This design was run with modified .lib files in place of the original ASAP7 PDK's. Gate delays, capacitances and power were changed (see the excerpt below), so these are not the results of the original ASAP7. The PDK's .lef, .gds and wire RC files are unchanged.

`src/rtl/mem_access_ctrl_if.sv`:
```
// Datapath/memory-side bundle for mem_access_ctrl: request/response handshake
// plus the strobes and buses to the 16-bit data memory.
interface mem_access_ctrl_if #(
    parameter int DATA_W = 16,
    parameter int ADDR_W = 16
);
    logic              ReqValid;
    logic              ReqWrite;
    logic [ADDR_W-1:0] ReqAddr;
    logic [DATA_W-1:0] ReqData;
    logic              ReqReady;
    logic              RspValid;
    logic [DATA_W-1:0] RspData;
    logic              MisalignErr;
    logic [ADDR_W-1:0] MemAddr;
    logic [DATA_W-1:0] MemWData;
    logic              MemRead;
    logic              MemWrite;
    logic [DATA_W-1:0] MemRData;

    // slave: the controller; master: datapath plus memory around it
    modport slave (
        input  ReqValid, ReqWrite, ReqAddr, ReqData, MemRData,
        output ReqReady, RspValid, RspData, MisalignErr,
        output MemAddr, MemWData, MemRead, MemWrite
    );
    modport master (
        output ReqValid, ReqWrite, ReqAddr, ReqData, MemRData,
        input  ReqReady, RspValid, RspData, MisalignErr,
        input  MemAddr, MemWData, MemRead, MemWrite
    );
endinterface

```
`src/rtl/mem_access_ctrl.sv`:
```
// Multi-cycle load/store sequencer in front of the 16-bit data memory:
// one request at a time, fixed strobe lengths, one-cycle response pulse.
module mem_access_ctrl #(
    parameter int DATA_W = 16,
    parameter int ADDR_W = 16,
    parameter int RD_LAT = 1,
    parameter int WR_CYC = 1
) (
    input logic             CLK,
    input logic             Reset,
    mem_access_ctrl_if.slave bus
);

    typedef enum logic [2:0] {IDLE, READ, WRITE, ERR, DONE} state_e;

    localparam logic [3:0] RD_INIT = 4'(RD_LAT - 1);
    localparam logic [3:0] WR_INIT = 4'(WR_CYC - 1);

    state_e            state_q, state_d;
    logic [3:0]        cnt_q, cnt_d;
    logic              mem_read_q, mem_read_d;
    logic              mem_write_q, mem_write_d;
    logic              rsp_valid_q, rsp_valid_d;
    logic              misalign_q, misalign_d;
    logic [ADDR_W-1:0] mem_addr_q, mem_addr_d;
    logic [DATA_W-1:0] mem_wdata_q, mem_wdata_d;
    logic [DATA_W-1:0] rsp_data_q, rsp_data_d;

    always_ff @(posedge CLK) begin
        if (Reset) begin
            state_q     <= IDLE;
            cnt_q       <= '0;
            mem_read_q  <= 1'b0;
            mem_write_q <= 1'b0;
            rsp_valid_q <= 1'b0;
            misalign_q  <= 1'b0;
            mem_addr_q  <= '0;
            mem_wdata_q <= '0;
            rsp_data_q  <= '0;
        end else begin
            state_q     <= state_d;
            cnt_q       <= cnt_d;
            mem_read_q  <= mem_read_d;
            mem_write_q <= mem_write_d;
            rsp_valid_q <= rsp_valid_d;
            misalign_q  <= misalign_d;
            mem_addr_q  <= mem_addr_d;
            mem_wdata_q <= mem_wdata_d;
            rsp_data_q  <= rsp_data_d;
        end
    end

    // Strobes and response flags default low; each state re-asserts what it needs.
    always_comb begin
        state_d     = state_q;
        cnt_d       = cnt_q;
        mem_read_d  = 1'b0;
        mem_write_d = 1'b0;
        rsp_valid_d = 1'b0;
        misalign_d  = 1'b0;
        mem_addr_d  = mem_addr_q;
        mem_wdata_d = mem_wdata_q;
        rsp_data_d  = rsp_data_q;
        case (state_q)
            IDLE: begin
                if (bus.ReqValid) begin
                    // Odd address: answer immediately, leave the memory bus untouched
                    if (bus.ReqAddr[0]) begin
                        state_d     = ERR;
                        rsp_valid_d = 1'b1;
                        misalign_d  = 1'b1;
                    end else if (bus.ReqWrite) begin
                        state_d     = WRITE;
                        mem_write_d = 1'b1;
                        mem_addr_d  = bus.ReqAddr;
                        mem_wdata_d = bus.ReqData;
                        cnt_d       = WR_INIT;
                    end else begin
                        state_d     = READ;
                        mem_read_d  = 1'b1;
                        mem_addr_d  = bus.ReqAddr;
                        cnt_d       = RD_INIT;
                    end
                end
            end
            READ: begin
                if (cnt_q == 4'd0) begin
                    state_d     = DONE;
                    rsp_data_d  = bus.MemRData;
                    rsp_valid_d = 1'b1;
                end else begin
                    mem_read_d = 1'b1;
                    cnt_d      = cnt_q - 4'd1;
                end
            end
            WRITE: begin
                if (cnt_q == 4'd0) begin
                    state_d     = DONE;
                    rsp_valid_d = 1'b1;
                end else begin
                    mem_write_d = 1'b1;
                    cnt_d       = cnt_q - 4'd1;
                end
            end
            ERR:     state_d = IDLE;
            DONE:    state_d = IDLE;
            default: state_d = IDLE;
        endcase
    end

    assign bus.ReqReady    = (state_q == IDLE);
    assign bus.RspValid    = rsp_valid_q;
    assign bus.RspData     = rsp_data_q;
    assign bus.MisalignErr = misalign_q;
    assign bus.MemAddr     = mem_addr_q;
    assign bus.MemWData    = mem_wdata_q;
    assign bus.MemRead     = mem_read_q;
    assign bus.MemWrite    = mem_write_q;

endmodule
```
`src/flat_wrapper.sv`:
```
// flat-port wrapper written by rule: the top's interface ports become plain ports
module mem_access_ctrl_flat 
#(
    parameter int DATA_W = 16,
    parameter int ADDR_W = 16,
    parameter int RD_LAT = 1,
    parameter int WR_CYC = 1
)
  (CLK, Reset, bus_ReqValid, bus_ReqWrite, bus_ReqAddr, bus_ReqData, bus_MemRData, bus_ReqReady, bus_RspValid, bus_RspData, bus_MisalignErr, bus_MemAddr, bus_MemWData, bus_MemRead, bus_MemWrite);
  mem_access_ctrl_if #(.DATA_W(DATA_W), .ADDR_W(ADDR_W)) bus_i ();
  input logic CLK;
  input logic Reset;
  input wire logic [$bits(bus_i.ReqValid)-1:0] bus_ReqValid;
  input wire logic [$bits(bus_i.ReqWrite)-1:0] bus_ReqWrite;
  input wire logic [$bits(bus_i.ReqAddr)-1:0] bus_ReqAddr;
  input wire logic [$bits(bus_i.ReqData)-1:0] bus_ReqData;
  input wire logic [$bits(bus_i.MemRData)-1:0] bus_MemRData;
  output wire logic [$bits(bus_i.ReqReady)-1:0] bus_ReqReady;
  output wire logic [$bits(bus_i.RspValid)-1:0] bus_RspValid;
  output wire logic [$bits(bus_i.RspData)-1:0] bus_RspData;
  output wire logic [$bits(bus_i.MisalignErr)-1:0] bus_MisalignErr;
  output wire logic [$bits(bus_i.MemAddr)-1:0] bus_MemAddr;
  output wire logic [$bits(bus_i.MemWData)-1:0] bus_MemWData;
  output wire logic [$bits(bus_i.MemRead)-1:0] bus_MemRead;
  output wire logic [$bits(bus_i.MemWrite)-1:0] bus_MemWrite;
  assign bus_i.ReqValid = bus_ReqValid;
  assign bus_i.ReqWrite = bus_ReqWrite;
  assign bus_i.ReqAddr = bus_ReqAddr;
  assign bus_i.ReqData = bus_ReqData;
  assign bus_i.MemRData = bus_MemRData;
  assign bus_ReqReady = bus_i.ReqReady;
  assign bus_RspValid = bus_i.RspValid;
  assign bus_RspData = bus_i.RspData;
  assign bus_MisalignErr = bus_i.MisalignErr;
  assign bus_MemAddr = bus_i.MemAddr;
  assign bus_MemWData = bus_i.MemWData;
  assign bus_MemRead = bus_i.MemRead;
  assign bus_MemWrite = bus_i.MemWrite;
  mem_access_ctrl #(.DATA_W(DATA_W), .ADDR_W(ADDR_W), .RD_LAT(RD_LAT), .WR_CYC(WR_CYC)) u_core (.CLK(CLK), .Reset(Reset), .bus(bus_i));
endmodule
```
`config.mk`:
```
export PLATFORM = asap7
export DESIGN_NAME = mem_access_ctrl_flat
export DESIGN_NICKNAME = d
export VERILOG_FILES = /design/src/rtl/mem_access_ctrl_if.sv /design/src/rtl/mem_access_ctrl.sv /design/src/flat_wrapper.sv
export SDC_FILE = /design/constraint.sdc
export NUM_CORES = 1
export LEC_CHECK = 0
export ABC_AREA = 1
export BUFFER_PORTS_ARGS = -buffer_cell BUFx4_ASAP7_75t_R
export CAP_MARGIN = 15
export CORE_MARGIN = 1.2
export CORE_UTILIZATION = 45
export CORNER = TC
export DETAILED_ROUTE_END_ITERATION = 10
export PLACE_DENSITY = 0.72
export REMOVE_ABC_BUFFERS = 1
export SLEW_MARGIN = 20
export SYNTH_ARGS = -nofsm -noshare
export SYNTH_HDL_FRONTEND = slang
export SYNTH_SLANG_ARGS = --single-unit
export TC_NLDM_LIB_FILES = /design/modified/asap7sc7p5t_AO_RVT_TT_nldm_211120.lib /design/modified/asap7sc7p5t_INVBUF_RVT_TT_nldm_220122.lib /design/modified/asap7sc7p5t_OA_RVT_TT_nldm_211120.lib /design/modified/asap7sc7p5t_SIMPLE_RVT_TT_nldm_211120.lib /design/modified/asap7sc7p5t_SEQ_RVT_TT_nldm_220123.lib
```
`constraint.sdc`:
```
# times in ps, capacitances in fF
create_clock -name CLK -period 200 [get_ports CLK]
set_input_delay 20 -clock CLK [delete_from_list [all_inputs] [get_ports CLK]]
set_output_delay 20 -clock CLK [all_outputs]
set_load 1 [all_outputs]
```
`asap7_excerpts/config.mk`:
```
# Some lines of asap7/config.mk
# A value set with ?= is a default, which the design's own settings replace.
export DONT_USE_CELLS          = *x1p*_ASAP7* *xp*_ASAP7*
export DONT_USE_CELLS          += SDF* ICG*
export IO_PLACER_H             ?= M4
export IO_PLACER_V             ?= M5
export MIN_ROUTING_LAYER       ?= M2
export MIN_CLK_ROUTING_LAYER   ?= M4
export MAX_ROUTING_LAYER       ?= M7
```
`asap7_excerpts/tech.lef`:
```
# Some lines of asap7/lef/asap7_tech_1x_201209.lef
LAYER M2
  TYPE ROUTING ;
  DIRECTION HORIZONTAL ;
  WIDTH 0.018 ;
  PITCH 0.045 0.036 ;
END M2
LAYER M3
  TYPE ROUTING ;
  DIRECTION VERTICAL ;
  PITCH 0.036 ;
  WIDTH 0.018 ;
END M3
LAYER M4
  TYPE ROUTING ;
  DIRECTION HORIZONTAL ;
  PITCH 0.048 ;
  WIDTH 0.024 ;
END M4
LAYER M5
  TYPE ROUTING ;
  DIRECTION VERTICAL ;
  PITCH 0.048 ;
  WIDTH 0.024 ;
END M5
LAYER M6
  TYPE ROUTING ;
  DIRECTION HORIZONTAL ;
  PITCH 0.064 ;
  WIDTH 0.032 ;
END M6
LAYER M7
  TYPE ROUTING ;
  DIRECTION VERTICAL ;
  PITCH 0.064 ;
  WIDTH 0.032 ;
  TYPE ROUTING ;
  DIRECTION VERTICAL ;
END M7
# Some lines of asap7/lef/asap7sc7p5t_28_R_1x_220121a.lef
SITE asap7sc7p5t
  CLASS CORE ;
  SIZE 0.054 BY 0.270 ;
END asap7sc7p5t
```
`asap7_excerpts/setRC.tcl`:
```
# Some lines of asap7/setRC.tcl
# kohm/um and fF/um, for estimates until the routed wires are extracted.
set_layer_rc -layer M2 -resistance 4.62311E-02 -capacitance 1.84542E-01
set_layer_rc -layer M3 -resistance 3.63251E-02 -capacitance 1.53955E-01
set_layer_rc -layer M4 -resistance 2.03083E-02 -capacitance 1.89434E-01
set_layer_rc -layer M5 -resistance 1.93005E-02 -capacitance 1.71593E-01
set_layer_rc -layer M6 -resistance 1.18619E-02 -capacitance 1.76146E-01
set_layer_rc -layer M7 -resistance 1.25311E-02 -capacitance 1.47030E-01
set_wire_rc -signal -resistance 3.23151E-02 -capacitance 1.73323E-01
set_wire_rc -clock -resistance 5.13971E-02 -capacitance 1.44549E-01
```
`asap7_excerpts/modified/cells.lib`:
```
/* modified .lib: these are not the original PDK's values */
/* Excerpt of the modified library that the flow read. It holds, for a selection of cell families,
   the type with the most instances after synthesis of the first run. Some cells of the worst setup
   path after synthesis of the first run are included. Delay tables are given for some arcs of that
   path, cut to the rows and columns near its slews and loads. Further tables are examples, with
   their first few index points only. Units and nominal conditions, the same in each file, are given
   once. Everything else is left out. */
/* /design/modified/asap7sc7p5t_AO_RVT_TT_nldm_211120.lib (modified) */
library (asap7sc7p5t_AO_RVT_TT_nldm_211120) {
  delay_model : table_lookup;
  capacitive_load_unit (1,ff);
  leakage_power_unit : "1pW";
  time_unit : "1ps";
  voltage_unit : "1V";
  nom_voltage : 0.7;
  lu_table_template (delay_template_7x7_x1) {
    variable_1 : input_net_transition;
    variable_2 : total_output_net_capacitance;
  }
  power_lut_template (power_template_7x7_x1) {
    variable_1 : input_transition_time;
    variable_2 : total_output_net_capacitance;
  }
  cell (AOI21x1_ASAP7_75t_R) {
    area : 0.11664;
    leakage_power () {
      value : 83.7929;
    }
    pin (Y) {
      direction : output;
      function : "(!A1 * !B) + (!A2 * !B)";
      timing () {
        related_pin : "A2";
        timing_sense : negative_unate;
        timing_type : combinational;
        cell_rise (delay_template_7x7_x1) {
          index_1 ("5, 10, 20");
          index_2 ("0.36, 0.72");
          values ( \
            "6.08323, 7.07485", \
            "7.04145, 8.02104", \
            "8.60368, 9.74025" \
          );
        }
      }
      internal_power () {
        related_pin : "B";
        when : "(!A1 * !A2)";
        rise_power (power_template_7x7_x1) {
          index_1 ("5, 10, 20");
          index_2 ("0.36, 0.72, 1.44");
          values ( \
            "0.17756, 0.180323, 0.183694", \
            "0.173538, 0.176975, 0.180083", \
            "0.173355, 0.173312, 0.174391" \
          );
        }
      }
    }
    pin (A1) {
      direction : input;
      capacitance : 1.05689;
    }
    pin (A2) {
      direction : input;
      capacitance : 0.915125;
    }
    pin (B) {
      direction : input;
      capacitance : 1.07765;
    }
  }
}
/* /design/modified/asap7sc7p5t_INVBUF_RVT_TT_nldm_220122.lib (modified) */
library (asap7sc7p5t_INVBUF_RVT_TT_nldm_211120) {
  lu_table_template (delay_template_7x7_x1) {
    variable_1 : input_net_transition;
    variable_2 : total_output_net_capacitance;
  }
  cell (BUFx12f_ASAP7_75t_R) {
    area : 0.26244;
    pin (Y) {
      direction : output;
      function : "A";
      timing () {
        related_pin : "A";
        timing_sense : positive_unate;
        timing_type : combinational;
        cell_rise (delay_template_7x7_x1) {
          index_1 ("10, 20, 40");
          index_2 ("23.04, 46.08, 92.16");
          values ( \
            "20.2007, 27.2257, 40.8707", \
            "22.9087, 29.9129, 43.5511", \
            "27.1305, 34.1636, 47.7762" \
          );
        }
      }
    }
    pin (A) {
      direction : input;
      capacitance : 2.22574;
    }
  }
  cell (BUFx2_ASAP7_75t_R) {
    area : 0.0729;
    leakage_power () {
      value : 154.161;
    }
    pin (Y) {
      direction : output;
      function : "A";
    }
    pin (A) {
      direction : input;
      capacitance : 0.507565;
    }
  }
  cell (INVx1_ASAP7_75t_R) {
    area : 0.04374;
    leakage_power () {
      value : 55.2515;
    }
    pin (Y) {
      direction : output;
      function : "!A";
    }
    pin (A) {
      direction : input;
      capacitance : 0.762511;
    }
  }
  cell (INVx2_ASAP7_75t_R) {
    area : 0.05832;
    pin (Y) {
      direction : output;
      function : "!A";
      timing () {
        related_pin : "A";
        timing_sense : negative_unate;
        timing_type : combinational;
        cell_rise (delay_template_7x7_x1) {
          index_1 ("20, 40, 80");
          index_2 ("1.44, 2.88, 5.76");
          values ( \
            "9.96363, 13.3373, 18.7024", \
            "13.382, 18.0752, 25.0301", \
            "18.0224, 24.5183, 34.2903" \
          );
        }
      }
    }
    pin (A) {
      direction : input;
      capacitance : 1.46716;
    }
  }
}
/* /design/modified/asap7sc7p5t_OA_RVT_TT_nldm_211120.lib (modified) */
library (asap7sc7p5t_OA_RVT_TT_nldm_211120) {
  lu_table_template (delay_template_7x7_x1) {
    variable_1 : input_net_transition;
    variable_2 : total_output_net_capacitance;
  }
  cell (OA21x2_ASAP7_75t_R) {
    area : 0.10206;
    leakage_power () {
      value : 149.37;
    }
    pin (Y) {
      direction : output;
      function : "(A1 * B) + (A2 * B)";
      timing () {
        related_pin : "A1";
        timing_sense : positive_unate;
        timing_type : combinational;
        cell_rise (delay_template_7x7_x1) {
          index_1 ("5, 10, 20");
          index_2 ("1.44, 2.88, 5.76");
          values ( \
            "17.6693, 20.7587, 26.1207", \
            "18.9433, 22.0306, 27.386", \
            "21.7164, 24.7567, 30.1216" \
          );
        }
      }
    }
    pin (A1) {
      direction : input;
      capacitance : 0.582418;
    }
    pin (A2) {
      direction : input;
      capacitance : 0.614136;
    }
    pin (B) {
      direction : input;
      capacitance : 0.601287;
    }
  }
}
/* /design/modified/asap7sc7p5t_SIMPLE_RVT_TT_nldm_211120.lib (modified) */
library (asap7sc7p5t_SIMPLE_RVT_TT_nldm_211120) {
  lu_table_template (delay_template_7x7_x1) {
    variable_1 : input_net_transition;
    variable_2 : total_output_net_capacitance;
  }
  power_lut_template (power_template_7x7_x1) {
    variable_1 : input_transition_time;
    variable_2 : total_output_net_capacitance;
  }
  cell (NAND2x1_ASAP7_75t_R) {
    area : 0.08748;
    leakage_power () {
      value : 67.5143;
    }
    pin (Y) {
      direction : output;
      function : "(!A) + (!B)";
      internal_power () {
        related_pin : "B";
        rise_power (power_template_7x7_x1) {
          index_1 ("5, 10");
          index_2 ("0.72, 1.44");
          values ( \
            "0.176444, 0.183463", \
            "0.169503, 0.175002" \
          );
        }
      }
    }
    pin (A) {
      direction : input;
      capacitance : 1.17832;
    }
    pin (B) {
      direction : input;
      capacitance : 1.17849;
    }
  }
  cell (NAND2x2_ASAP7_75t_R) {
    area : 0.1458;
    pin (Y) {
      direction : output;
      function : "(!A) + (!B)";
      timing () {
        related_pin : "B";
        timing_sense : negative_unate;
        timing_type : combinational;
        cell_fall (delay_template_7x7_x1) {
          index_1 ("10, 20, 40, 80");
          index_2 ("1.44, 2.88");
          values ( \
            "5.7133, 7.22375", \
            "7.15302, 9.15947", \
            "8.99884, 11.7757", \
            "11.1694, 14.8786" \
          );
        }
      }
    }
    pin (A) {
      direction : input;
      capacitance : 2.28724;
    }
    pin (B) {
      direction : input;
      capacitance : 2.42703;
    }
  }
  cell (NOR2x1_ASAP7_75t_R) {
    area : 0.08748;
    leakage_power () {
      value : 61.5471;
    }
    pin (Y) {
      direction : output;
      function : "(!A * !B)";
    }
    pin (A) {
      direction : input;
      capacitance : 1.3218;
    }
    pin (B) {
      direction : input;
      capacitance : 1.34268;
    }
  }
  cell (NOR2x2_ASAP7_75t_R) {
    area : 0.1458;
    pin (Y) {
      direction : output;
      function : "(!A * !B)";
      timing () {
        related_pin : "A";
        timing_sense : negative_unate;
        timing_type : combinational;
        cell_fall (delay_template_7x7_x1) {
          index_1 ("20, 40, 80");
          index_2 ("11.52, 23.04");
          values ( \
            "28.2591, 45.4424", \
            "34.7682, 52.3001", \
            "46.7353, 65.4511" \
          );
        }
      }
    }
    pin (A) {
      direction : input;
      capacitance : 2.54864;
    }
    pin (B) {
      direction : input;
      capacitance : 2.7071;
    }
  }
  cell (OR3x1_ASAP7_75t_R) {
    area : 0.08748;
    leakage_power () {
      value : 62.2355;
    }
    pin (Y) {
      direction : output;
      function : "(A) + (B) + (C)";
      timing () {
        related_pin : "B";
        timing_sense : positive_unate;
        timing_type : combinational;
        cell_rise (delay_template_7x7_x1) {
          index_1 ("10, 20, 40, 80");
          index_2 ("2.88, 5.76");
          values ( \
            "13.2153, 19.3942", \
            "14.8722, 21.0675", \
            "17.1596, 23.3731", \
            "20.1606, 26.3546" \
          );
        }
      }
    }
    pin (A) {
      direction : input;
      capacitance : 0.680235;
    }
    pin (B) {
      direction : input;
      capacitance : 0.636021;
    }
    pin (C) {
      direction : input;
      capacitance : 0.63635;
    }
  }
  cell (TIELOx1_ASAP7_75t_R) {
    area : 0.04374;
    leakage_power () {
      value : 1.00991;
    }
    pin (L) {
      direction : output;
      function : "0";
    }
  }
  cell (XOR2x2_ASAP7_75t_R) {
    area : 0.16038;
    leakage_power () {
      value : 282.368;
    }
    pin (Y) {
      direction : output;
      function : "(A * !B) + (!A * B)";
      timing () {
        related_pin : "A";
        timing_sense : positive_unate;
        timing_type : combinational;
        when : "!B";
        cell_rise (delay_template_7x7_x1) {
          index_1 ("5, 10, 20");
          index_2 ("1.44, 2.88, 5.76");
          values ( \
            "11.4227, 13.3599, 16.68", \
            "12.0209, 13.9568, 17.2768", \
            "13.13, 15.0569, 18.3654" \
          );
        }
      }
    }
    pin (A) {
      direction : input;
      capacitance : 0.893212;
    }
    pin (B) {
      direction : input;
      capacitance : 0.94287;
    }
  }
}
/* /design/modified/asap7sc7p5t_SEQ_RVT_TT_nldm_220123.lib (modified) */
library (asap7sc7p5t_SEQ_RVT_TT_nldm_220123) {
  lu_table_template (delay_template_7x7) {
    variable_1 : input_net_transition;
    variable_2 : total_output_net_capacitance;
  }
  power_lut_template (passive_power_template_7x1) {
    variable_1 : input_transition_time;
  }
  cell (DFFHQNx1_ASAP7_75t_R) {
    area : 0.2916;
    leakage_power () {
      value : 174.6;
    }
    pin (QN) {
      direction : output;
      function : "IQN";
      timing () {
        related_pin : "CLK";
        timing_sense : non_unate;
        timing_type : rising_edge;
        cell_fall (delay_template_7x7) {
          index_1 ("5, 10, 20");
          index_2 ("2.88, 5.76, 11.52");
          values ( \
            "48.9243, 59.2381, 76.3623", \
            "50.367, 60.6811, 77.8011", \
            "53.0821, 63.3988, 80.5248" \
          );
        }
      }
    }
    pin (CLK) {
      direction : input;
      capacitance : 0.507968;
      internal_power () {
        when : "(!D * !QN)";
        fall_power (passive_power_template_7x1) {
          index_1 ("5, 10, 20");
          values ( \
            "0.430378, 0.427804, 0.423379" \
          );
        }
      }
    }
    pin (D) {
      direction : input;
      capacitance : 0.59794;
    }
    ff (IQN,IQNN) {
      clocked_on : "CLK";
      next_state : "!D";
    }
  }
}
```
The following results are with the modified .lib, not the original.
=== Cells and area after synthesis of the first run, for the excerpt's cell types ===
{| class="wikitable"
|+ Instances and area
! cell type !! count !! area of all instances (µm²)
|-
| INVx1 || 71 || 3.106
|-
| DFFHQNx1 || 58 || 16.913
|-
| AOI21x1 || 58 || 6.765
|-
| NAND2x1 || 49 || 4.287
|-
| OR3x1 || 27 || 2.362
|-
| OA21x2 || 16 || 1.633
|-
| NAND2x2 || 12 || 1.750
|-
| INVx2 || 11 || 0.642
|-
| BUFx2 || 8 || 0.583
|-
| XOR2x2 || 2 || 0.321
|-
| NOR2x1 || 2 || 0.175
|-
| BUFx12f || 1 || 0.262
|-
| NOR2x2 || 1 || 0.146
|-
| TIELOx1 || 1 || 0.044
|-
| other types (14) || 27 || 3.062
|-
| total || 344 || 42.049
|}

=== Cell delays on the worst setup path before layout of the first run ===
Ideal clock, no wire load.

* Path type: flip-flop to flip-flop
* Clock arrival at the launching flip-flop: 0.0 ps

{| class="wikitable"
|+ Arc by arc
! cell type !! timing arc !! edges !! input slew (ps) !! output load (fF) !! cell delay (ps)
|-
| DFFHQNx1 || CLK -> QN || rise -> fall || 0.0 || 4.42 || 53.0
|-
| INVx2 || A -> Y || fall -> rise || 37.1 || 3.62 || 19.1
|-
| OR3x1 || B -> Y || rise -> rise || 22.3 || 4.04 || 17.6
|-
| NOR2x2 || A -> Y || rise -> fall || 20.7 || 12.31 || 29.7
|-
| INVx6 || A -> Y || fall -> rise || 43.9 || 9.29 || 19.4
|-
| BUFx12f || A -> Y || rise -> rise || 22.3 || 24.25 || 23.8
|-
| NAND2x2 || B -> Y || rise -> fall || 20.5 || 0.91 || 6.5
|-
| AOI21x1 || A2 -> Y || fall -> rise || 7.2 || 0.60 || 7.2
|}

* Data arrival time: 176.2 ps
* Data required time: 183.0 ps
* Setup slack: 6.8 ps

The following results are with the modified .lib, not the original.
==> metrics.md, run 1 <==
| Metric | Value |
|---|---|
| Final worst path period need | `roughly 190 ps` |
| Placement Rows | `35` |
| Number of standard cells after synthesis | `344` |
| Final #Nets | `about 560` |
| Sequential cell area fraction in the yosys report | `about two fifths` |
| Critical Path Source Type | `flop` |
| Avg Synthesized Cell Area | `between 0.1 and 0.15 um^2` |
| Number of H-tree branching levels | `3` |
| Outcome | `complete, no violations` |
| Via count | `~3200` |
| Dominant combinational cell family by area after synthesis | `compound AO/OA/AOI/OAI gates` |
| Max Slew Vio Count | `0` |
| Static leakage power | `55.09 nW` |
| Root buf cell | `BUFx2_ASAP7_75t_R` |
| Launch instance of the worst register-to-register path | `u_core.state_q[2]$_SDFFE_PP0P_` |
| Simple-gate portion of the synthesized area | `between 20 and 25%` |
| Via-to-Cell Ratio | `roughly 5.5` |
| Worst Path Arrival | `between 150 and 200 ps` |
| Synthesis-to-finish area growth | `41.92%` |
| Detailed placer's ending HPWL | `between 600 and 700 um` |
| Commonest non-fill, non-tap cell in the layout | `BUFx4_ASAP7_75t_R` |
| Post-detailed-route wirelength per cell | `1.505 um` |
| TNS Setup | `0 ps` |
| TritonCTS clock tree | `built` |
| IO Count | `around 110` |
| Pin count of the biggest net entering global routing | `31` |
| Number of buffers added on ports | `about 100` |
| Post-synthesis cell area | `between 40 and 50 um^2` |
| Pwr Total | `roughly 0.0014 W` |
| Vias in the first global route | `3210` |
| Family of cells with the greatest summed delay on the critical path | `flip-flops` |
| Number of fillers in the final layout | `495` |
| Final weighted congestion in routability-driven placement | `0.5143` |
| Tightest hold margin | `1.733 ps` |
| Max clock buf depth | `2` |
| Final setup violating endpoints | `0` |
| Maximum VDD drop | `a little over 7 mV` |
| Aggregate global-route resource usage | `about 7.5%` |
| Setup slack of the most critical reg-to-reg path | `about 16 ps` |
| Kind of end point of the critical path | `output port` |
| Synth Warn # | `1` |
| Setup Crit Path Kind | `reg2out` |
| Cell count after placement | `512` |
| Number of DRC markers in iteration 0 | `29` |
| Post-route antenna net violation count | `0` |
| CP Max Fanout | `8` |
| Critical-path cell with the highest stage delay | `DFFHQNx1_ASAP7_75t_R` |
| Slew @ Worst Pin | `just over 80 ps` |
| Clock latency of the later-clocked register in the worst-skew pair | `51 ps` |
| Cell depth of the worst setup path | `4` |
| Count of inserted antenna diode cells | `0` |
| Post-detailed-route DRC marker count | `0` |
| Clk sink count | `58` |
| Upper clock frequency limit | `5.341 GHz` |
| Grt total ovfl | `0` |
| Placeable core area | `around 91 um^2` |
| Fin cells | `between 500 and 600` |
| Number of synthesized register bits | `58` |
| Adder-Cell Fraction of Synth Area | `0%` |
| Max-cap viol count | `0` |
| Die outline width | `around 12 um` |
| Max_slew headroom | `about 75%` |
| Share of the clock period used by the worst path | `about 94%` |
| Effective utilization at floorplan | `between 40 and 50%` |
| Router iterations before antenna repair | `3` |
| Cell-by-cell listing of the critical path | `INVx2 > OR2x6 > INVx4 > BUFx4` |
| Number of cell instances on the worst register-to-register path | `6` |
| Fraction of final layout cells with drive strength greater than 1 | `about 46%` |
| Compound-Gate Fraction of Synth Area | `between 20 and 25%` |
| Largest stage delay on the critical path | `51 ps` |
| Dpl cell area | `roughly 54 um^2` |
| Final hold violation count | `0` |
| Setup repair after global routing missed its margin | `no` |
| Buffers and inverters on the worst path | `3` |
| Power per unit of standard cell area | `approximately 23000 nW/um^2` |
| Worst Setup EP | `bus_ReqReady` |
| Post-Layout Inst Area | `approximately 60 um^2` |
| Final wirelength | `~880 um` |
| Die Ht | `between 10 and 15 um` |
| Final setup skew | `between 6 and 7 ps` |
| Count of different cell masters after synthesis | `28` |
| Clock-pin slew of the registers on the worst-case setup and hold paths | `between 20 and 30 ps` |
| CTS Buf Count | `9` |
| Data required time at the worst endpoint | `~180 ps` |
| Area enclosed by the die boundary | `roughly 150 um^2` |
| Leading cell types in the layout, fill and taps excluded | `BUFx4_ASAP7_75t_R (103), INVx1_ASAP7_75t_R (71), BUFx2_ASAP7_75t_R (65)` |
| Capture instance of the worst register-to-register path | `u_core.bus.RspData[15]$_SDFFE_PP0P_` |
| First-pass GRT wire length | `between 1000 and 1500 um` |
| Min-delay worst type | `in2reg` |
| Xor/xnor cell area share of the yosys netlist | `1.144%` |
| Launching element of the worst setup path | `u_core.state_q[1]$_SDFFE_PP0P_` |
-- worst min-delay path: stages --
cell and delay [ps]:
BUFx2_ASAP7_75t_R 12, BUFx4_ASAP7_75t_R 20, NAND2x1_ASAP7_75t_R 8, AOI21x1_ASAP7_75t_R 6
-- state kept, by name, summed over array words and instances, names as in the netlist --
name,cells
u_core.bus.MemRead,1
u_core.cnt_q,4
u_core.bus.MemAddr,15
u_core.bus.MisalignErr,1
u_core.bus.MemWrite,1
u_core.bus.RspValid,1
u_core.state_q,3
u_core.bus.MemWData,16
u_core.bus.RspData,16
-- worst min path at each step --
stage,start,endpoint,slack [ps],cells past startpoint
3_5_place_dp,bus_ReqWrite,u_core.bus.MemRead$_SDFF_PP0_,44,3
6_report,bus_MemRData[4],u_core.bus.RspData[4]$_SDFFE_PP0P_,2,4
5_1_grt,bus_MemRData[14],u_core.bus.RspData[14]$_SDFFE_PP0P_,0.4,4
4_1_cts,bus_MemRData[9],u_core.bus.RspData[9]$_SDFFE_PP0P_,1,4
3_3_place_gp,bus_ReqWrite,u_core.bus.MemRead$_SDFF_PP0_,45,3
2_1_floorplan,Reset,u_core.bus.MemRead$_SDFF_PP0_,15,1
-- final cells by class --
type | count | area (um^2) | share of cell area (%)
tie | 1 | 0.04374 | 0.07330
multi-input combinational | 182 | 19.32 | 32.37
clock inverter | 3 | 0.1750 | 0.2932
timing repair buffer | 174 | 16.27 | 27.27
tap | 70 | 2.041 | 3.420
inverter | 84 | 3.951 | 6.621
sequential | 58 | 16.91 | 28.34
clock buffer | 12 | 0.9623 | 1.613
-- kinds of logic after synthesis --
family / count (synthesis)
buf+inv: 103
flops: 58
simple gates: 96
xor+xnor: 3
other cells: 1
compound gates: 83
-- Yosys cell counts, drive strengths merged --
master | count | area [um^2]
OA21 | 16 | 1.633
OR3 | 28 | 2.464
XOR2 | 2 | 0.3208
INV | 84 | 3.951
BUF | 19 | 1.910
TIELO | 1 | 0.04374
OAI21 | 5 | 0.5832
OR2 | 1 | 0.08748
NAND2 | 61 | 6.036
NOR2 | 3 | 0.3208
AOI21 | 58 | 6.765
DFFHQN | 58 | 16.91
NAND3 | 2 | 0.3208
AOI211 | 1 | 0.1750
XNOR2 | 1 | 0.1604
OR4 | 1 | 0.1021
AO21 | 3 | 0.2624
-- report_power, final --
part	total [W]	switching (W)	internal (W)	leakage, nW
logic	0.000790	0.000478	0.000312	44.1
registers	0.000409	0.0000484	0.000360	9.78
clock network	0.000177	0.000127	0.0000503	1.24
total	0.00138	0.000653	0.000722	55.1
-- repair_timing --
item                                   in CTS  in global routing
endpoints found under the hold margin      49                  4
gates resized for setup                     0                  1
setup buffers                               1                  1
setup endpoints to repair                   1                  1
hold buffers                               51                  4
-- through the flow --
step / utilization [%] / worst slack [ps]
4_1_cts: 65.18 / 2.791
2_1_floorplan: - / -15.41
3_5_place_dp: 59.74 / 16.73
6_report: 65.70 / 12.78
3_3_place_gp: 59.74 / 19.87
5_1_grt: 65.70 / 5.360
-- layer usage --
metal,wire length [um],global-route usage [%],part of all wire (%),vias up
M1,-,-,-,1377
M2,362,16.33,41,1620
M3,380,13.88,43,177
M4,98,4.327,11,45
M5,38,2.537,4.3,0
M6,0,0,0,0
M7,0,0,0,-
Note: power is estimated with default switching activity, not from simulation.
==> inputs of run 2 (changes only) <==
--- a/config.mk
+++ b/config.mk
@@ -5,14 +5,13 @@
 export SDC_FILE = /design/constraint.sdc
 export NUM_CORES = 1
 export LEC_CHECK = 0
-export ABC_AREA = 1
 export BUFFER_PORTS_ARGS = -buffer_cell BUFx4_ASAP7_75t_R
 export CAP_MARGIN = 15
 export CORE_MARGIN = 1.2
 export CORE_UTILIZATION = 45
 export CORNER = TC
 export DETAILED_ROUTE_END_ITERATION = 10
-export PLACE_DENSITY = 0.72
+export PLACE_DENSITY = 0.74
 export REMOVE_ABC_BUFFERS = 1
 export SLEW_MARGIN = 20
 export SYNTH_ARGS = -nofsm -noshare
The following results are with the modified .lib, not the original.
==> metrics.md, run 2 <==
| Metric | Value |
|---|---|
| Static leakage power | `52.79 nW (was 55.09 nW)` |
| Max clock buf depth | `2 (unchanged)` |
| Highest routing layer actually used | `M5 (unchanged)` |
| Cell count after placement | `447 (was 512)` |
| Number of buffers added on ports | `103 (unchanged)` |
| Most common cell in the netlist | `INVx1_ASAP7_75t_R (unchanged)` |
| Clk sink count | `58 (unchanged)` |
| Number of standard cells after synthesis | `286 (was 344)` |
| Die outline width | `11.47 um (was 12.07 um)` |
| Top area cells in the synthesized netlist | `DFFHQNx1_ASAP7_75t_R (46%), OA211x2_ASAP7_75t_R (15%), NAND2x1_ASAP7_75t_R (12%), INVx1_ASAP7_75t_R (7.2%), BUFx2_ASAP7_75t_R (3.0%) (was DFFHQNx1_ASAP7_75t_R (40%), AOI21x1_ASAP7_75t_R (16%), NAND2x1_ASAP7_75t_R (10%), INVx1_ASAP7_75t_R (7.4%), OR3x1_ASAP7_75t_R (5.6%))` |
| Grt total ovfl | `0 (unchanged)` |
| Post-detailed-route wirelength per cell | `1.594 um (was 1.505 um)` |
| Placement Rows | `33 (was 35)` |
| CTS Buf Count | `9 (unchanged)` |
| Setup Crit Path Kind | `reg2reg (was reg2out)` |
| Avg Synthesized Cell Area | `0.1294 um^2 (was 0.1222 um^2)` |
| Detailed placer's ending HPWL | `565.3 um (was 656.3 um)` |
| Fin cells | `520 (was 584)` |
| Effective utilization at floorplan | `46.05% (was 46.29%)` |
| Count of inserted antenna diode cells | `0 (unchanged)` |
| Final #Nets | `503 (was 562)` |
| Slew @ Worst Pin | `51.56 ps (was 81.48 ps)` |
| Placeable core area | `80.35 um^2 (was 90.83 um^2)` |
| Detailed-routed wire length on M3 | `372 um (was 380 um)` |
| Max-cap viol count | `0 (unchanged)` |
| Sequential cell area fraction in the yosys report | `45.71% (was 40.22%)` |
| Max_slew headroom | `83.89% (was 74.54%)` |
| Pin count of the biggest net entering global routing | `39 (was 31)` |
| Leading cell types in the layout, fill and taps excluded | `BUFx4_ASAP7_75t_R (103), BUFx2_ASAP7_75t_R (61), INVx1_ASAP7_75t_R (60) (was BUFx4_ASAP7_75t_R (103), INVx1_ASAP7_75t_R (71), BUFx2_ASAP7_75t_R (65))` |
| CP Max Fanout | `33 (was 8)` |
| Number of DRC markers in iteration 0 | `95 (was 29)` |
| Maximum VDD drop | `6.664 mV (was 7.212 mV)` |
| Kind of end point of the critical path | `flop (was output port)` |
| Clock-pin slew of the registers on the worst-case setup and hold paths | `25 ps (was 29 ps)` |
| Most instantiated cells after synthesis | `INVx1_ASAP7_75t_R (61), DFFHQNx1_ASAP7_75t_R (58), NAND2x1_ASAP7_75t_R (49), OA211x2_ASAP7_75t_R (49), BUFx2_ASAP7_75t_R (15) (was INVx1_ASAP7_75t_R (71), AOI21x1_ASAP7_75t_R (58), DFFHQNx1_ASAP7_75t_R (58))` |
| Commonest non-fill, non-tap cell in the layout | `BUFx4_ASAP7_75t_R (unchanged)` |
| Top_reg_cell synth | `DFFHQNx1_ASAP7_75t_R (unchanged)` |
| Post-route M2 wirelength | `324 um (was 362 um)` |
| Area enclosed by the die boundary | `131.5 um^2 (was 145.6 um^2)` |
| Router iterations before antenna repair | `3 (unchanged)` |
| Fraction of final layout cells with drive strength greater than 1 | `57.93% (was 45.91%)` |
| Count of different cell masters after synthesis | `34 (was 28)` |
| Aggregate global-route resource usage | `7.437% (was 7.531%)` |
| Final wirelength | `829 um (was 879 um)` |
| Post-synthesis cell area | `37.00 um^2 (was 42.05 um^2)` |
| Power per unit of standard cell area | `22970 nW/um^2 (was 23050 nW/um^2)` |
| Final setup violating endpoints | `0 (unchanged)` |
| Synthesis-to-finish area growth | `48.50% (was 41.92%)` |
| Cell type with the highest aggregate area in the netlist | `DFFHQNx1_ASAP7_75t_R (unchanged)` |
| Die Ht | `11.47 um (was 12.07 um)` |
| Post-route antenna net violation count | `0 (unchanged)` |
| Min-delay worst type | `in2reg (unchanged)` |
| Data required time at the worst endpoint | `239 ps (was 180 ps)` |
| IO Count | `105 (unchanged)` |
| Final setup skew | `3.868 ps (was 6.001 ps)` |
| Critical Path Source Type | `flop (unchanged)` |
| Vias in the first global route | `2952 (was 3210)` |
| Number of H-tree branching levels | `3 (unchanged)` |
| Final hold violation count | `0 (unchanged)` |
| Final weighted congestion in routability-driven placement | `0.5137 (was 0.5143)` |
| Top-area cell type share of the netlist area | `45.71% (was 40.22%)` |
| Tightest hold margin | `8.976 ps (was 1.733 ps)` |
| Share of the clock period used by the worst path | `96.45% (was 93.61%)` |
| Outcome | `complete, no violations (unchanged)` |
| Wire length on M4 | `80 um (was 98 um)` |
| Share of the core filled with cells in the final layout | `68.39% (was 65.70%)` |
| Clock latency of the later-clocked register in the worst-skew pair | `49 ps (was 51 ps)` |
| Dpl cell area | `49.11 um^2 (was 54.27 um^2)` |
| Final worst path period need | `192.9 ps (was 187.2 ps)` |
| Via-to-Cell Ratio | `5.896 (was 5.512)` |
| Synth Warn # | `1 (unchanged)` |
| First-pass GRT wire length | `1305 um (was 1451 um)` |
| Post-detailed-route DRC marker count | `0 (unchanged)` |
| Setup repair after global routing missed its margin | `no (unchanged)` |
| Root buf cell | `BUFx2_ASAP7_75t_R (unchanged)` |
| Via count | `3066 (was 3219)` |
| Post-Layout Inst Area | `54.95 um^2 (was 59.68 um^2)` |
| Number of synthesized register bits | `58 (unchanged)` |
| Async set or reset register ratio after synthesis | `0% (unchanged)` |
| Max Slew Vio Count | `0 (unchanged)` |
| Upper clock frequency limit | `5.184 GHz (was 5.341 GHz)` |
| Worst Path Arrival | `232 ps (was 167 ps)` |
| TritonCTS clock tree | `built (unchanged)` |
[run 2: cell types whose count changed after synthesis, moves of 3 or more]
| cell | before | now |
|---|---|---|
| INVx2_ASAP7_75t_R | 11 | 0 |
| INVx1_ASAP7_75t_R | 71 | 61 |
| AND4x2_ASAP7_75t_R | 0 | 4 |
| OA21x2_ASAP7_75t_R | 16 | 4 |
| BUFx2_ASAP7_75t_R | 8 | 15 |
| OAI21x1_ASAP7_75t_R | 5 | 2 |
| AOI21x1_ASAP7_75t_R | 58 | 4 |
| OA211x2_ASAP7_75t_R | 0 | 49 |
| OR3x1_ASAP7_75t_R | 27 | 2 |
| AND3x1_ASAP7_75t_R | 0 | 5 |
| NAND2x2_ASAP7_75t_R | 12 | 0 |
[run 2: layout make-up]
type / count / area [um^2]
Clock buffer: 11 / 0.8894
Clock inverter: 3 / 0.1895
Fill cell: 400 / 25.40
Inverter: 61 / 2.683
Multi-Input combinational cell: 143 / 15.53
Sequential cell: 58 / 16.91
Tap cell: 66 / 1.925
Tie cell: 1 / 0.04374
Timing Repair Buffer: 177 / 16.78
[run 2: metrics by stage]
step / setup TNS (ps) / total power [W] / setup WS [ps]
final: 0 / 0.001262 / 7.098
after global routing: 0 / 0.001314 / 0.3709
after CTS: 0 / 0.001259 / 2.202
after detailed placement: 0 / 0.001052 / 16.42
after global placement: 0 / 0.001046 / 17.06
after floorplan: -957.6 / 0.0008506 / -26.27
[run 2: final timing paths]
kind | startpoint | endpoint | slack, ps | cells past startpoint
setup reg to reg | u_core.state_q[1]$_SDFFE_PP0P_ | u_core.bus.MemWData[11]$_SDFFE_PP0P_ | 7 | 7
hold / removal | bus_ReqAddr[0] | u_core.bus.MisalignErr$_SDFF_PP0_ | 9 | 3
hold reg to reg | u_core.bus.MemAddr[3]$_SDFFE_PP0P_ | u_core.bus.MemAddr[3]$_SDFFE_PP0P_ | 68 | 2
setup / recovery | u_core.state_q[1]$_SDFFE_PP0P_ | u_core.bus.MemWData[11]$_SDFFE_PP0P_ | 7 | 7
[run 2: cells by family after synthesis]
| logic type | after synthesis | synth area share (%) |
|---|---|---|
| XOR/XNOR | 2 | 0.8668 |
| AO/OA/AOI/OAI | 68 | 21.95 |
| other | 1 | 0.1182 |
| buffers and inverters | 84 | 12.61 |
| flip-flops | 58 | 45.71 |
| AND/OR/NAND/NOR | 73 | 18.75 |
[run 2: power breakdown]
| group | switching (W) | total (W) | internal [W] | leakage [nW] |
|---|---|---|---|---|
| clock | 0.000125 | 0.000172 | 0.0000475 | 1.20 |
| sequential | 0.0000654 | 0.000441 | 0.000376 | 9.82 |
| combinational | 0.000321 | 0.000648 | 0.000327 | 41.8 |
[run 2: metal layers]
metal	vias to the layer above	global-route usage (%)
M4	55	3.591
M3	177	13.48
M7	-	0
M6	0	0
M2	1579	16.10
M5	0	3.490
M1	1255	-
[run 2: worst max-delay path, cell delays in order, from the launching register on]
cell	delay, ps
DFFHQNx1_ASAP7_75t_R	50
BUFx6f_ASAP7_75t_R	18
BUFx4f_ASAP7_75t_R	20
NAND2x1_ASAP7_75t_R	9
OR4x1_ASAP7_75t_R	22
BUFx10_ASAP7_75t_R	27
NAND2x1_ASAP7_75t_R	10
OA211x2_ASAP7_75t_R	22
[run 2: what timing repair did]
item	CTS	global route
setup endpoints to repair	1	17
setup buffers	7	1
hold buffers	34	18
endpoints found under the hold margin	36	18
resized for setup	6	3
pin swaps	1	1
